$ cat config.mk
export PLATFORM = asap7
export DESIGN_NAME = inst_sram_resp
export DESIGN_NICKNAME = d
export VERILOG_FILES = /design/src/rtl/mycpu_pkg.sv /design/src/rtl/line_buf.sv /design/src/rtl/inst_sram_resp.sv
export SDC_FILE = /design/constraint.sdc
export NUM_CORES = 1
export LEC_CHECK = 0
export BUFFER_PORTS_ARGS = -buffer_cell BUFx2_ASAP7_75t_R
export CORE_ASPECT_RATIO = 1.75
export CORE_MARGIN = 0.5
export CORE_UTILIZATION = 50
export CORNER = BC
export DETAILED_ROUTE_END_ITERATION = 8
export GPL_ROUTABILITY_DRIVEN = 0
export MAX_ROUTING_LAYER = M5
export PLACE_DENSITY = 0.84
export SYNTH_ARGS = -nofsm -noshare
export SYNTH_HDL_FRONTEND = slang
export SYNTH_SLANG_ARGS = --single-unit
$ cat constraint.sdc
# times in ps, capacitances in fF
create_clock -name clk -period 770 [get_ports clk]
set_clock_uncertainty 15 [all_clocks]
set_input_delay 38.5 -clock clk [delete_from_list [all_inputs] [get_ports clk]]
set_output_delay 38.5 -clock clk [all_outputs]
set_load 0.5 [all_outputs]
$ cat src/rtl/mycpu_pkg.sv
// Shared definitions for the instruction- and data-side SRAM responders:
// responder state encoding, line geometry and the backing-memory request record.
package mycpu_pkg;

   typedef enum logic [1:0] {
      IDLE = 2'd0,
      REQ  = 2'd1,
      WAIT = 2'd2
   } resp_state_t;

   localparam int LINE_OFF_W = 3;

   typedef struct packed {
      logic        valid;
      logic [63:0] addr;
      logic [7:0]  wstrb;
      logic [63:0] wdata;
   } mem_req_t;

endpackage

$ cat src/rtl/line_buf.sv
// One-entry line buffer: tag/data register with hit compare, fill from memory
// and a byte-merge port so buffered lines stay coherent with fetch-side writes.
module line_buf
   import mycpu_pkg::*;
#(
   parameter int ADDR_W = 64,
   parameter int DATA_W = 64,
   parameter bit EN     = 1'b1
) (
   input  logic                         clk,
   input  logic                         rst,
   input  logic [ADDR_W-LINE_OFF_W-1:0] lookup_line_i,
   output logic                         hit_o,
   output logic [DATA_W-1:0]            data_o,
   input  logic                         fill_i,
   input  logic [ADDR_W-LINE_OFF_W-1:0] fill_line_i,
   input  logic [DATA_W-1:0]            fill_data_i,
   input  logic                         merge_i,
   input  logic [7:0]                   merge_strb_i,
   input  logic [DATA_W-1:0]            merge_data_i
);

   logic                         valid_q;
   logic [ADDR_W-LINE_OFF_W-1:0] tag_q;
   logic [DATA_W-1:0]            data_q;

   always_ff @(posedge clk or posedge rst) begin
      if (rst) begin
         valid_q <= 1'b0;
         tag_q   <= '0;
         data_q  <= '0;
      end else if (fill_i) begin
         // With the buffer disabled a fill never becomes valid, so every read misses.
         valid_q <= EN;
         tag_q   <= fill_line_i;
         data_q  <= fill_data_i;
      end else if (merge_i) begin
         for (int i = 0; i < 8; i++) begin
            if (merge_strb_i[i]) data_q[i*8 +: 8] <= merge_data_i[i*8 +: 8];
         end
      end
   end

   assign hit_o  = EN && valid_q && (tag_q == lookup_line_i);
   assign data_o = data_q;

endmodule

$ cat src/rtl/inst_sram_resp.sv
// Instruction-side SRAM responder: answers fetch requests with one-cycle SRAM
// read timing, serving line-buffer hits directly and stalling IF on misses/writes.
//
// state | meaning
// IDLE  | accepting requests; hits served from the line buffer
// REQ   | mem_req_valid high, request fields held until mem_req_ready
// WAIT  | read handshaken, waiting for mem_resp_valid
module inst_sram_resp
   import mycpu_pkg::*;
#(
   parameter int ADDR_W  = 64,
   parameter int DATA_W  = 64,
   parameter bit LBUF_EN = 1'b1
) (
   input  logic              clk,
   input  logic              rst,
   input  logic              inst_sram_en,
   input  logic [7:0]        inst_sram_we,
   input  logic [ADDR_W-1:0] inst_sram_addr,
   input  logic [DATA_W-1:0] inst_sram_wdata,
   output logic [DATA_W-1:0] inst_sram_rdata,
   output logic              stallreq_if,
   output logic              mem_req_valid,
   input  logic              mem_req_ready,
   output logic [ADDR_W-1:0] mem_req_addr,
   output logic [7:0]        mem_req_wstrb,
   output logic [DATA_W-1:0] mem_req_wdata,
   input  logic              mem_resp_valid,
   input  logic [DATA_W-1:0] mem_resp_data
);

   localparam int LINE_W = ADDR_W - LINE_OFF_W;

   resp_state_t       state_q, state_d;
   logic [DATA_W-1:0] rdata_q;
   logic [LINE_W-1:0] line_q;
   logic [7:0]        wstrb_q;
   logic [DATA_W-1:0] wdata_q;

   logic [LINE_W-1:0] req_line;
   logic              lb_hit;
   logic [DATA_W-1:0] lb_data;
   logic              acc_rd, acc_wr, resp_take;
   logic              unused_addr_off;

   assign req_line        = inst_sram_addr[ADDR_W-1:LINE_OFF_W];
   assign unused_addr_off = ^inst_sram_addr[LINE_OFF_W-1:0];

   always_ff @(posedge clk or posedge rst) begin
      if (rst) state_q <= IDLE;
      else     state_q <= state_d;
   end

   always_comb begin
      state_d = state_q;
      case (state_q)
         IDLE: if (inst_sram_en && ((inst_sram_we != 8'h00) || !lb_hit)) state_d = REQ;
         REQ:  if (mem_req_ready) state_d = (wstrb_q == 8'h00) ? WAIT : IDLE;
         WAIT: if (mem_resp_valid) state_d = IDLE;
         default: state_d = IDLE;
      endcase
   end

   always_comb begin
      stallreq_if   = 1'b1;
      mem_req_valid = 1'b0;
      acc_rd        = 1'b0;
      acc_wr        = 1'b0;
      resp_take     = 1'b0;
      case (state_q)
         IDLE: begin
            stallreq_if = 1'b0;
            acc_rd      = inst_sram_en && (inst_sram_we == 8'h00);
            acc_wr      = inst_sram_en && (inst_sram_we != 8'h00);
         end
         REQ:  mem_req_valid = 1'b1;
         WAIT: resp_take     = mem_resp_valid;
         default: ;
      endcase
   end

   // Request fields only load in IDLE, so they are stable for the whole REQ phase.
   always_ff @(posedge clk or posedge rst) begin
      if (rst) begin
         rdata_q <= '0;
         line_q  <= '0;
         wstrb_q <= '0;
         wdata_q <= '0;
      end else begin
         if (acc_rd && lb_hit) rdata_q <= lb_data;
         if (resp_take)        rdata_q <= mem_resp_data;
         if ((acc_rd && !lb_hit) || acc_wr) begin
            line_q  <= req_line;
            wstrb_q <= inst_sram_we;
         end
         if (acc_wr) wdata_q <= inst_sram_wdata;
      end
   end

   line_buf #(
      .ADDR_W (ADDR_W),
      .DATA_W (DATA_W),
      .EN     (LBUF_EN)
   ) u_line_buf (
      .clk           (clk),
      .rst           (rst),
      .lookup_line_i (req_line),
      .hit_o         (lb_hit),
      .data_o        (lb_data),
      .fill_i        (resp_take),
      .fill_line_i   (line_q),
      .fill_data_i   (mem_resp_data),
      .merge_i       (acc_wr && lb_hit),
      .merge_strb_i  (inst_sram_we),
      .merge_data_i  (inst_sram_wdata)
   );

   assign inst_sram_rdata = rdata_q;
   assign mem_req_addr    = {line_q, {LINE_OFF_W{1'b0}}};
   assign mem_req_wstrb   = wstrb_q;
   assign mem_req_wdata   = wdata_q;

endmodule
=== Word level (Yosys, flattened, before mapping) ===
Index checks and enable logic that the tools add are counted.

* Equality and inequality tests: 6
* Multiplexer cells: 22
* Reductions and logical operators: 33

{| class="wikitable"
|+ Operators by type and width
! operator !! count
|-
| $mux W64 || 4
|-
| $mux W8 || 8
|-
| $eq A61 B61 Y1 || 1
|-
| $reduce_bool A2 Y1 || 10
|-
| $logic_not A8 Y1 || 2
|-
| $reduce_and A2 Y1 || 8
|-
| $mux W2 || 4
|-
| $reduce_bool A8 Y1 || 1
|-
| $logic_and A1 B1 Y1 || 7
|-
| $ne A2 B2 Y1 const B || 3
|-
| $pmux W2 S3 || 1
|-
| $mux W1 || 5
|-
| $reduce_and A3 Y1 || 1
|-
| $eq A2 B1 Y1 const B || 1
|-
| $eq A2 B2 Y1 const B || 1
|-
| $logic_not A2 Y1 || 1
|-
| $logic_or A1 B1 Y1 || 2
|-
| $logic_not A1 Y1 || 1
|}

* Register bits after elaboration: 325
* Bits of input ports: 205
* Output and inout bits: 202
* Word-level logic and storage cells: 76

=== Logic depth before layout (Yosys ltp) ===
Gate-level depths: netlist of run 1.

* Depth after elaboration: 7
* Depth in mapped cells: 9
* Mapped depth without buffers: 7

=== Modules after synthesis ===
Synthesis of run 1 repeated with hierarchy kept, for this count alone.

* Cells, all modules: 1738
* Area, all modules: 242.480 um2

{| class="wikitable"
|+ Modules (own cells, without submodules)
! module !! instances !! cells each !! area each (um2)
|-
| inst_sram_resp || 1 || 1026 || 141.222
|-
| line_buf || 1 || 712 || 101.258
|}

=== Worst setup path before layout of run 1 ===
Ideal clock, no wire load.

* Path kind: register to register
* From: reg u_line_buf.tag_q[1]
* To: reg line_q[0]
* Arrival: 250.8 ps
* Required time: 740.3 ps
* Slack: 489.6 ps
* Stages on the path, launching flop included: 9
* Buffers on the path: 2
* Cell sequence: DFFASRHQNx1 > OA22x2 > AND5x1 > AND5x1 > AND4x1 > AO31x2 > BUFx2 > BUFx2 > OA21x2

* Word-level cells in the longest chain between the ends: 5

{| class="wikitable"
|+ RTL lines
! item !! RTL line !! text
|-
| start, declared || line_buf.sv:24 || <nowiki>logic [ADDR_W-LINE_OFF_W-1:0] tag_q;</nowiki>
|-
| start signal, assigned || line_buf.sv:35 || <nowiki>tag_q <= fill_line_i;</nowiki>
|-
| $eq A61 B61 Y1 || line_buf.sv:44 || <nowiki>assign hit_o = EN && valid_q && (tag_q == lookup_line_i);</nowiki>
|-
| $logic_and A1 B1 Y1 || line_buf.sv:44 ||
|-
| $logic_not A1 Y1 || inst_sram_resp.sv:92 || <nowiki>if ((acc_rd && !lb_hit) || acc_wr) begin</nowiki>
|-
| $logic_and A1 B1 Y1 || inst_sram_resp.sv:92 ||
|-
| $logic_or A1 B1 Y1 || inst_sram_resp.sv:92 ||
|-
| end signal, assigned || inst_sram_resp.sv:93 || <nowiki>line_q <= req_line;</nowiki>
|-
| end, declared || inst_sram_resp.sv:36 || <nowiki>logic [LINE_W-1:0] line_q;</nowiki>
|}

No other way between the ends.
A chain may end at the register's enable or synchronous reset.

=== Final worst setup path of run 1 ===
* From: reg u_line_buf.tag_q[19]
* To: reg rdata_q[12] (netlist: inst_sram_rdata[12])

* Word-level cells in the longest chain between the ends: 4

{| class="wikitable"
|+ RTL lines
! item !! RTL line !! text
|-
| $eq A61 B61 Y1 || line_buf.sv:44 ||
|-
| $logic_and A1 B1 Y1 || line_buf.sv:44 ||
|-
| $logic_and A1 B1 Y1 || inst_sram_resp.sv:90 || <nowiki>if (acc_rd && lb_hit) rdata_q <= lb_data;</nowiki>
|-
| $reduce_bool A2 Y1 (no source line) || n/a ||
|-
| end signal, assigned || inst_sram_resp.sv:90 ||
|-
| end signal, assigned || inst_sram_resp.sv:91 || <nowiki>if (resp_take) rdata_q <= mem_resp_data;</nowiki>
|-
| end, declared || inst_sram_resp.sv:35 || <nowiki>logic [DATA_W-1:0] rdata_q;</nowiki>
|}

No other way between the ends.

==> results.md, run 1 <==
* Run status: finished, violations left
* Failing checks: slew limit
* YS warnings at 1
* Die extent in x at 17.89 um
* Fin crit period at roughly 520 ps
* Crit. End Element: flop
* Setup crit start kind: flop
* GRT overflow at 0
* Netlist cell types at 36
* Final Core Density at roughly 70%
* Port Buffers at 400
* VDD IR max at around 2.6 mV
* Final Max Slew Viols at 120
* Crit-path cells: OR2x2, AND4x1, AND5x1, AND4x1, AND3x1, BUFx3, NAND2x2, BUFx6f, AOI21x1
* Critical path arrival at between 500 and 600 ps
* Final count of negative-setup-slack endpoints at 0
* Post-synthesis cell area at ~250 um2
* Worst R2R Path Depth at 9
* Via/cell ratio at 7.127
* CTS root buf: BUFx8
* Die ar. at ~550 um2
* Setup TNS at 0 ps
* Slew of the pin with the lowest slew margin at approximately 450 ps
* Hold crit path type: in -> reg
* # IOs at 407
* Antenna Nets Post-Route at 0
* Critical path class: reg -> reg
* Post-synthesis sequential area ratio at between 40% and 50%
* Clock tree buffer depth at 3
* Synth area leader: DFFASRHQNx1
* Core Area at about 500 um2
* Hold path start: mem_resp_data[39]
* Share of post-route cells with drive strength above 1 at 50.49%
* DP Area at 291.9 um2
* Max incr delay on CP at 85 ps
* WL per Instance at 2.437 um
* H-tree levels at 1
* Worst-Skew Late Latency at 69 ps
* Syn Area/Cell at 0.1452 um2
* Top-count cell post-synth: DFFASRHQNx1
* TritonRoute pass-1 iters at 5
* # nets final at 3140
* Area share of the largest cell type after synthesis at approximately 49%
* Largest cells by area after synthesis: DFFASRHQNx1, OA21x2, NAND2x1
* Post-DP HPWL at between 4 and 5 mm
* Die Span Y at 30.56 um
* Overall Global Routing Usage at 20.92%
* MaxCap Viol Count at 0
* RSZ-0062 raised after global routing: false
* F_max at 1921 MHz
* Cell row count at 109
* Cell mode on critical path: AND4x1
* Crit. path cell count at 9
* WP data required at roughly 800 ps
* Reg clk slew, reported paths at roughly 17 ps
* Async SR Flop Fraction at 100.0%
* Area Growth Syn to Fin at 36.32%
* Total power at between 1.5 and 2 mW
* Largest net degree at the start of global routing at about 120
* Slew margin rel. at -40.47%
* Synth Flop Type: DFFASRHQNx1
* Initial Utilization at 50.35%
* Static leakage at 190.3 nW
* Period utilisation layout at 67.59%
* Crit-path slowest cell: NAND2x2
* Crit path from: u_line_buf.tag_q[19]
* CTS Sinks at 325
* Ant. Diodes at 0
* First-pass GRT wire length at 11.20 mm
* Gate count of the mapped netlist at 1719
* Iter 0 DRT Violations at 501
* Aggregate routed wire length at 7.707 mm
* PwrDens at between 4000 and 5000 nW/um2
* DRC viols at 0
* Fin area at 340.3 um2
* Worst path bufs/invs at 2
* CP top delay family: simple AND/OR/NAND/NOR gates
* Leading cell types by count after synthesis: DFFASRHQNx1, INVx1, OA21x2
* Total number of vias at approximately 23000
* Synth Register Bits at ~330
* Hold path depth at 6
* TritonCTS clock tree: built
* R2r startpoint: u_line_buf.tag_q[19]
* CTS Buf Count at 17
* Vias in the first global route at 20690
* Worst Path Max Fanout at 65
* Final hold violation count at 0
cells in the final DEF (no fill, tap or decap), types with 68 or more instances in the layout:
cell type    count
OR2x2           87
DFFASRHQNx1    325
OA21x2         209
BUFx2          976
AOI21x1         68
AND2x2          93
INVx1          287
TIEHIx1        325
NAND2x1        157
AO32x1          83
per-stage QoR:
step	hold slack, ps	instances	worst slack (ps)
after floorplan	21.03	2045	94.86
after global placement	22.50	2561	295.6
after detailed placement	24.28	2561	293.2
after CTS	-21.61	3110	292.2
after global routing	-0.2306	3163	254.4
final	4.390	3163	249.6
metal layers:
layer  GRT usage (%)  wire, um  vias to the layer above
M1                 -         -                     7809
M2             33.50      2198                    12060
M3             36.71      4174                     2394
M4             3.765      1046                      282
M5             3.948       288                        0
M6                 -         0                        0
M7                 -         0                        -
cell type report:
class / instances / area (um2)
fillers: 1884 / 155.5
flip-flops and latches: 325 / 123.2
multi-input cells: 992 / 105.0
repair buffers: 983 / 72.16
tie cells: 328 / 14.35
inverters: 288 / 12.63
well taps: 218 / 6.357
clock buffers: 23 / 5.817
clock inverters: 6 / 0.8311
kinds of logic (layout without fill, tap and decap cells):
| group | count (synthesis) | after routing | share of synthesized area (%) |
|---|---|---|---|
| AND/OR/NAND/NOR | 473 | 473 | 17.87 |
| AO/OA/AOI/OAI | 471 | 471 | 21.03 |
| buffers and inverters | 400 | 1300 | 8.615 |
| flip-flops | 325 | 325 | 49.35 |
| XOR/XNOR | 48 | 48 | 3.101 |
| other | 2 | 328 | 0.03504 |
power breakdown:
part | total [mW] | leakage (nW) | switching, mW | internal, mW
clock | 0.448 | 6.23 | 0.232 | 0.216
sequential | 0.669 | 40.0 | 0.0447 | 0.625
combinational | 0.491 | 144 | 0.214 | 0.277
total | 1.61 | 190 | 0.491 | 1.12
worst reg2reg max path: cells and delay by family, from the launching register on:
family | cells | stage delay (ps)
flops | 1 | 59
simple gates | 6 | 261
compound gates | 1 | 42
buf+inv | 2 | 126
path summary, 6_finish.rpt:
check	end	slack (ps)
hold reg to reg	u_line_buf.valid_q	25
hold / removal	inst_sram_rdata[39]	4
min in group asynchronous	mem_req_wdata[11]	7
max in group asynchronous	inst_sram_rdata[27]	552
setup / recovery	inst_sram_rdata[12]	250
setup reg to reg	inst_sram_rdata[12]	250
state kept, by name (all words and copies together) (netlist names):
name                flops
inst_sram_rdata        64
mem_req_wdata          64
u_line_buf.data_o      64
line_q                 61
u_line_buf.tag_q       61
mem_req_wstrb           8
state_q                 2
u_line_buf.valid_q      1
repair_timing:
item / in CTS / in global routing
hold endpoints to repair: 319 / 76
hold buffers: 520 / 53
setup buffers: 0 / 0
gates resized for setup: 0 / 0
Power figures use the tool's default switching activity.
==> inputs of run 2 (changes only) <==
==> constraint.sdc (replaced) <==
# times in ps, capacitances in fF
create_clock -name clk -period 480 [get_ports clk]
set_clock_uncertainty 15 [all_clocks]
set_input_delay 24 -clock clk [delete_from_list [all_inputs] [get_ports clk]]
set_output_delay 24 -clock clk [all_outputs]
set_load 0.5 [all_outputs]
==> results.md, run 2 (synthesized netlist as in run 1, its figures left out) <==
* Final count of negative-setup-slack endpoints at 0 (unchanged)
* # nets final at 3395 (+8.1%)
* Hold crit path type: in -> reg
* H-tree levels at 1 (unchanged)
* Reg2reg setup slack at 78 ps (-171 ps)
* Final Max Slew Viols at 0 (-100%)
* Initial Utilization at 50.35% (unchanged)
* Aggregate routed wire length at 8.776 mm (+14%)
* Worst path bufs/invs at 2 (unchanged)
* Core Area at 495.8 um2 (unchanged)
* Total power at 2.659 mW (+65%)
* Fin area at 359.9 um2 (+5.8%)
* DP Area at 293.2 um2 (+0.45%)
* Crit-path cells: OR2x2, AND4x1, AND5x1, AND4x1, AO31x2, BUFx24, OA21x2, BUFx2
* CTS Sinks at 325 (unchanged)
* TritonCTS clock tree: built
* Total number of vias at 24360 (+8.1%)
* Antenna Nets Post-Route at 0 (unchanged)
* Critical path arrival at 436 ps (-118 ps)
* Setup crit start kind: flop
* Final Core Density at 72.58% (+4.0 points)
* Crit. End Element: flop
* Critical path class: reg -> reg
* VDD IR max at 3.915 mV (+50%)
* Most frequent cells in the layout: BUFx2, DFFASRHQNx1, TIEHIx1
* Slew of the pin with the lowest slew margin at 304.3 ps (-145.2 ps)
* Worst R2R Path Depth at 8 (-1)
* Fin crit period at 401.9 ps (-118.6 ps)
* R2r startpoint: u_line_buf.tag_q[19]
* Final hold violation count at 1 (+1)
* F_max at 2488 MHz (+30%)
* Hold path depth at 7 (+1)
* Worst-Skew Late Latency at 69 ps (about the same)
* Post-DP HPWL at 4.654 mm (+2.3%)
* Via/cell ratio at 7.127 (about the same)
* CTS root buf: BUFx8
* Clock tree buffer depth at 3 (unchanged)
* Iter 0 DRT Violations at 671 (+34%)
* CP top delay family: simple AND/OR/NAND/NOR gates
* First-pass GRT wire length at 11.31 mm (+1.0%)
* # IOs at 407 (unchanged)
* Cell mode on critical path: AND4x1
* Die Span Y at 30.56 um (unchanged)
* DRC viols at 0 (unchanged)
* TritonRoute pass-1 iters at 6 (+1)
* Die ar. at 546.7 um2 (unchanged)
* Run status: finished, violations left
* Hold path start: mem_resp_data[14]
* Setup TNS at 0 ps (unchanged)
* GRT overflow at 0 (unchanged)
* Reg2reg end: line_q[34]
* CTS Buf Count at 17 (unchanged)
* Vias in the first global route at 20460 (-1.1%)
* Worst hold slack at -1.377 ps (-5.767 ps)
* Reg clk slew, reported paths at 27 ps (+10 ps)
* Area Growth Syn to Fin at 44.17%
* Port Buffers at 400 (unchanged)
* Share of post-route cells with drive strength above 1 at 54.44% (+3.9 points)
* WP data required at 514 ps (-289 ps)
* Crit-path slowest cell: DFFASRHQNx1
* Slew margin rel. at 4.904% (+45 points)
* Failing checks: hold timing
* MaxCap Viol Count at 0 (unchanged)
* Largest net degree at the start of global routing at 112 (-5.1%)
* Most common cell after layout, fill and taps aside: BUFx2
* Ant. Diodes at 0 (unchanged)
* Die extent in x at 17.89 um (unchanged)
* Max incr delay on CP at 61 ps (-24 ps)
* Worst Hold Path EP: inst_sram_rdata[14]
* Period utilisation layout at 83.72% (+16 points)
* Worst Path Max Fanout at 78 (+20%)
* Overall Global Routing Usage at 21.15% (+0.23 points)
* PwrDens at 7388 nW/um2 (+56%)
* Cell row count at 109 (unchanged)
* RSZ-0062 raised after global routing: false
* WL per Instance at 2.568 um (+5.4%)
* Fill cell count at 1722 (-8.6%)
* Static leakage at 203.9 nW (+7.1%)
* Post-CTS Repair Setup Buffers at 0 (unchanged)
-- run 2: how the worst max path moves through the flow --
stage,to,from,slack (ps),depth (start not counted)
floorplan,inst_sram_rdata[0],rst,134,1
global placement,inst_sram_rdata[47],u_line_buf.tag_q[42],119,8
detailed placement,inst_sram_rdata[22],u_line_buf.tag_q[42],118,8
CTS,u_line_buf.data_o[7],u_line_buf.tag_q[18],109,8
global route,line_q[34],u_line_buf.tag_q[19],79,8
finish,line_q[34],u_line_buf.tag_q[19],78,8
-- run 2: repair_timing --
| action | in CTS | in global routing |
|---|---|---|
| hold endpoints to repair | 365 | 244 |
| hold buffers | 521 | 297 |
| resized for setup | 0 | 0 |
-- run 2: final cells by class --
type / instances / area [um2] / area share [%]
Clock buffer: 22 / 5.905 / 1.641
Clock inverter: 7 / 1.152 / 0.3200
Inverter: 288 / 12.67 / 3.520
Multi-Input combinational cell: 992 / 105.0 / 29.16
Sequential cell: 325 / 123.2 / 34.23
Tap cell: 218 / 6.357 / 1.766
Tie cell: 328 / 14.35 / 3.986
Timing Repair Buffer: 1238 / 91.30 / 25.37
-- run 2: through the flow --
stage	hold slack [ps]	std cells	setup slack (ps)
after floorplan	10.99	2045	133.9
after global placement	22.66	2571	119.4
after detailed placement	23.24	2571	118.0
after CTS	-38.77	3121	109.0
after global routing	-1.674	3418	78.57
final	-1.377	3418	78.12
-- run 2: worst reg2reg max path: cells and delay by family, from the launching register on --
kind / cells / stage delay [ps]
DFF: 1 / 61
AOI/OAI and AO/OA: 2 / 114
buffers and inverters: 2 / 53
and+or+nand+nor: 4 / 143
-- run 2: layer usage --
layer  share of wire (%)  global-route usage (%)  routed length (um)  vias to the layer above
M6                     0                       -                   0                        0
M7                     0                       -                   0                        -
M2                    26                   33.86                2296                    12720
M3                    54                   36.77                4746                     2980
M4                    15                   4.073                1327                      340
M5                   4.6                   4.176                 405                        0
M1                     -                       -                   -                     8318
-- run 2: report_power, final --
group | switching (mW) | internal, mW | leakage, nW
combinational | 0.372 | 0.477 | 158
sequential | 0.0751 | 0.999 | 40.0
clock | 0.378 | 0.357 | 6.44
total | 0.825 | 1.83 | 204
==> inputs of run 3 (changes only) <==
==> constraint.sdc (replaced) <==
# times in ps, capacitances in fF
create_clock -name clk -period 370 [get_ports clk]
set_clock_uncertainty 15 [all_clocks]
set_input_delay 18.5 -clock clk [delete_from_list [all_inputs] [get_ports clk]]
set_output_delay 18.5 -clock clk [all_outputs]
set_load 0.5 [all_outputs]
==> results.md, run 3 (synthesized netlist as in run 1, its figures left out) <==
* Port Buffers at 400 (unchanged)
* Largest net degree at the start of global routing at 87 (-22%)
* Final hold violation count at 0 (-1)
* WL per Instance at 2.614 um (+1.8%)
* Dpl cells at 2587 (+0.62%)
* Antenna Nets Post-Route at 0 (unchanged)
* Critical Path Sink: inst_sram_rdata[46]
* M4 wire length at 1.445 mm (+8.9%)
* PwrDens at 9283 nW/um2 (+26%)
* Total number of vias at 25600 (+5.1%)
* Post-DP HPWL at 4.803 mm (+3.2%)
* Reg2reg end: inst_sram_rdata[46]
* # IOs at 407 (unchanged)
* Hold path depth at 6 (-1)
* Worst Setup Slack, final at 10.36 ps (-67.77 ps)
* Ant. Diodes at 0 (unchanged)
* Worst-Skew Late Latency at 69 ps (about the same)
* Max incr delay on CP at 60 ps (about the same)
* TritonCTS clock tree: built
* Iter 0 DRT Violations at 612 (-8.8%)
* Worst R2R Path Depth at 9 (+1)
* Crit path from: u_line_buf.tag_q[1]
* Crit-path slowest cell: DFFASRHQNx1
* Fin crit period at 359.6 ps (-42.23 ps)
* Placement Setup Slack at 47.01 ps (-71.04 ps)
* Wire length on M3 at 5.039 mm (+6.2%)
* H-tree levels at 1 (unchanged)
* Initial Utilization at 50.35% (unchanged)
* F_max at 2781 MHz (+12%)
* Core Area at 495.8 um2 (unchanged)
* Setup crit start kind: flop
* Worst hold slack at 0.3668 ps (+1.744 ps)
* Crit. path cell count at 9 (+1)
* Crit. End Element: flop
* R2r startpoint: u_line_buf.tag_q[1]
* Reg2reg setup slack at 10 ps (-68 ps)
* Slew of the pin with the lowest slew margin at 192.8 ps (-111.5 ps)
* Final count of negative-setup-slack endpoints at 0 (unchanged)
* Die ar. at 546.7 um2 (unchanged)
* Most common cell after layout, fill and taps aside: BUFx2
* Via/cell ratio at 7.167 (+0.56%)
* Worst path bufs/invs at 2 (unchanged)
* Final Core Density at 74.83% (+2.2 points)
* CTS Sinks at 325 (unchanged)
* Aggregate routed wire length at 9.337 mm (+6.4%)
* Post-CTS Resized at 0 (unchanged)
* Die extent in x at 17.89 um (unchanged)
* CTS Buf Count at 17 (unchanged)
* Wl on M2 at 2.378 mm (+3.6%)
* Worst Path Max Fanout at 64 (-18%)
* CP top delay family: simple AND/OR/NAND/NOR gates
* Fin cells at 3572 (+4.5%)
* Multi-input gate area in the final layout at 105.0 um2 (unchanged)
* MaxCap Viol Count at 0 (unchanged)
* Slew margin rel. at 39.74% (+35 points)
* Share of post-route cells with drive strength above 1 at 56.53% (+2.1 points)
* Period utilisation layout at 97.20% (+13 points)
* Register area at 123.2 um2 (unchanged)
* TritonRoute pass-1 iters at 4 (-2)
* Run status: complete, no violations
* Hold crit path type: in -> reg
* GRT overflow at 0 (unchanged)
* Most frequent cells in the layout: BUFx2, DFFASRHQNx1, TIEHIx1
* Reg clk slew, reported paths at 19 ps (-9 ps)
* Overall Global Routing Usage at 21.36% (+0.21 points)
* Crit-path cells: OA22x2, AND5x1, AND5x1, AND4x1, AND3x1, BUFx3, AO32x1, BUFx2, AOI21x1
* Vias in the first global route at 20820 (+1.8%)
* Critical path class: reg -> reg
* Area Growth Syn to Fin at 48.62%
* Die Span Y at 30.56 um (unchanged)
* Setup TNS at 0 ps (unchanged)
* VDD IR max at 4.806 mV (+23%)
* First-pass GRT wire length at 11.43 mm (+1.1%)
* Clock tree buffer depth at 3 (unchanged)
* Fill cell count at 1571 (-8.8%)
* DRC viols at 0 (unchanged)
* Static leakage at 211.7 nW (+3.8%)
* CTS root buf: BUFx8
* # nets final at 3552 (+4.6%)
* Cell row count at 109 (unchanged)
* Final Max Slew Viols at 0 (unchanged)
* WP data required at 412 ps (-102 ps)
* Critical path arrival at 402 ps (-34 ps)
* Cell mode on critical path: AND5x1
* RSZ-0062 raised after global routing: false
## run 3: worst min-delay path by stage
stage                        startpoint                    end  slack (ps)
global route        inst_sram_wdata[14]      mem_req_wdata[14]          -3
CTS                  inst_sram_addr[47]             line_q[44]         -45
floorplan             mem_resp_data[15]  u_line_buf.data_o[15]           5
finish                inst_sram_addr[5]              line_q[2]         0.4
global placement      mem_resp_data[15]  u_line_buf.data_o[15]          19
detailed placement    mem_resp_data[15]  u_line_buf.data_o[15]          20
## run 3: final cells by class
| type | instances | share of cell area [%] |
|---|---|---|
| inverter | 288 | 3.415 |
| tap | 218 | 1.713 |
| clock inverter | 7 | 0.3026 |
| timing repair buffer | 1395 | 27.77 |
| tie | 328 | 3.867 |
| sequential | 325 | 33.21 |
| multi-input combinational | 992 | 28.29 |
| clock buffer | 19 | 1.434 |
## run 3: power breakdown
group	switching (mW)	leakage [nW]	internal, mW
sequential	0.0994	40.0	1.30
clock	0.488	5.90	0.421
combinational	0.497	166	0.642
total	1.08	212	2.36
## run 3: timing repair
item                      CTS  global route
setup buffers               0             0
hold endpoints to repair  338           328
hold buffers              525           434
## run 3: metrics by stage
step / power (mW) / instance area (um2)
2_1_floorplan: 1.936 / 263.9
3_3_place_gp: 2.176 / 294.7
3_5_place_dp: 2.187 / 294.7
4_1_cts: 3.260 / 339.4
5_1_grt: 3.507 / 371.0
6_report: 3.444 / 371.0
## run 3: per-layer routing
metal,up-vias,track usage [%],share of wire (%)
M7,-,-,0
M3,3311,37.80,54
M5,0,3.410,5.1
M1,8628,-,-
M4,414,3.987,15
M6,0,-,0
M2,13250,34.25,25
## run 3: worst register-to-register path: cells and delay by family, from the launching register on
family	cells	stage delay, ps
buffers and inverters	2	58
and+or+nand+nor	4	116
DFF	1	60
AOI/OAI and AO/OA	3	100
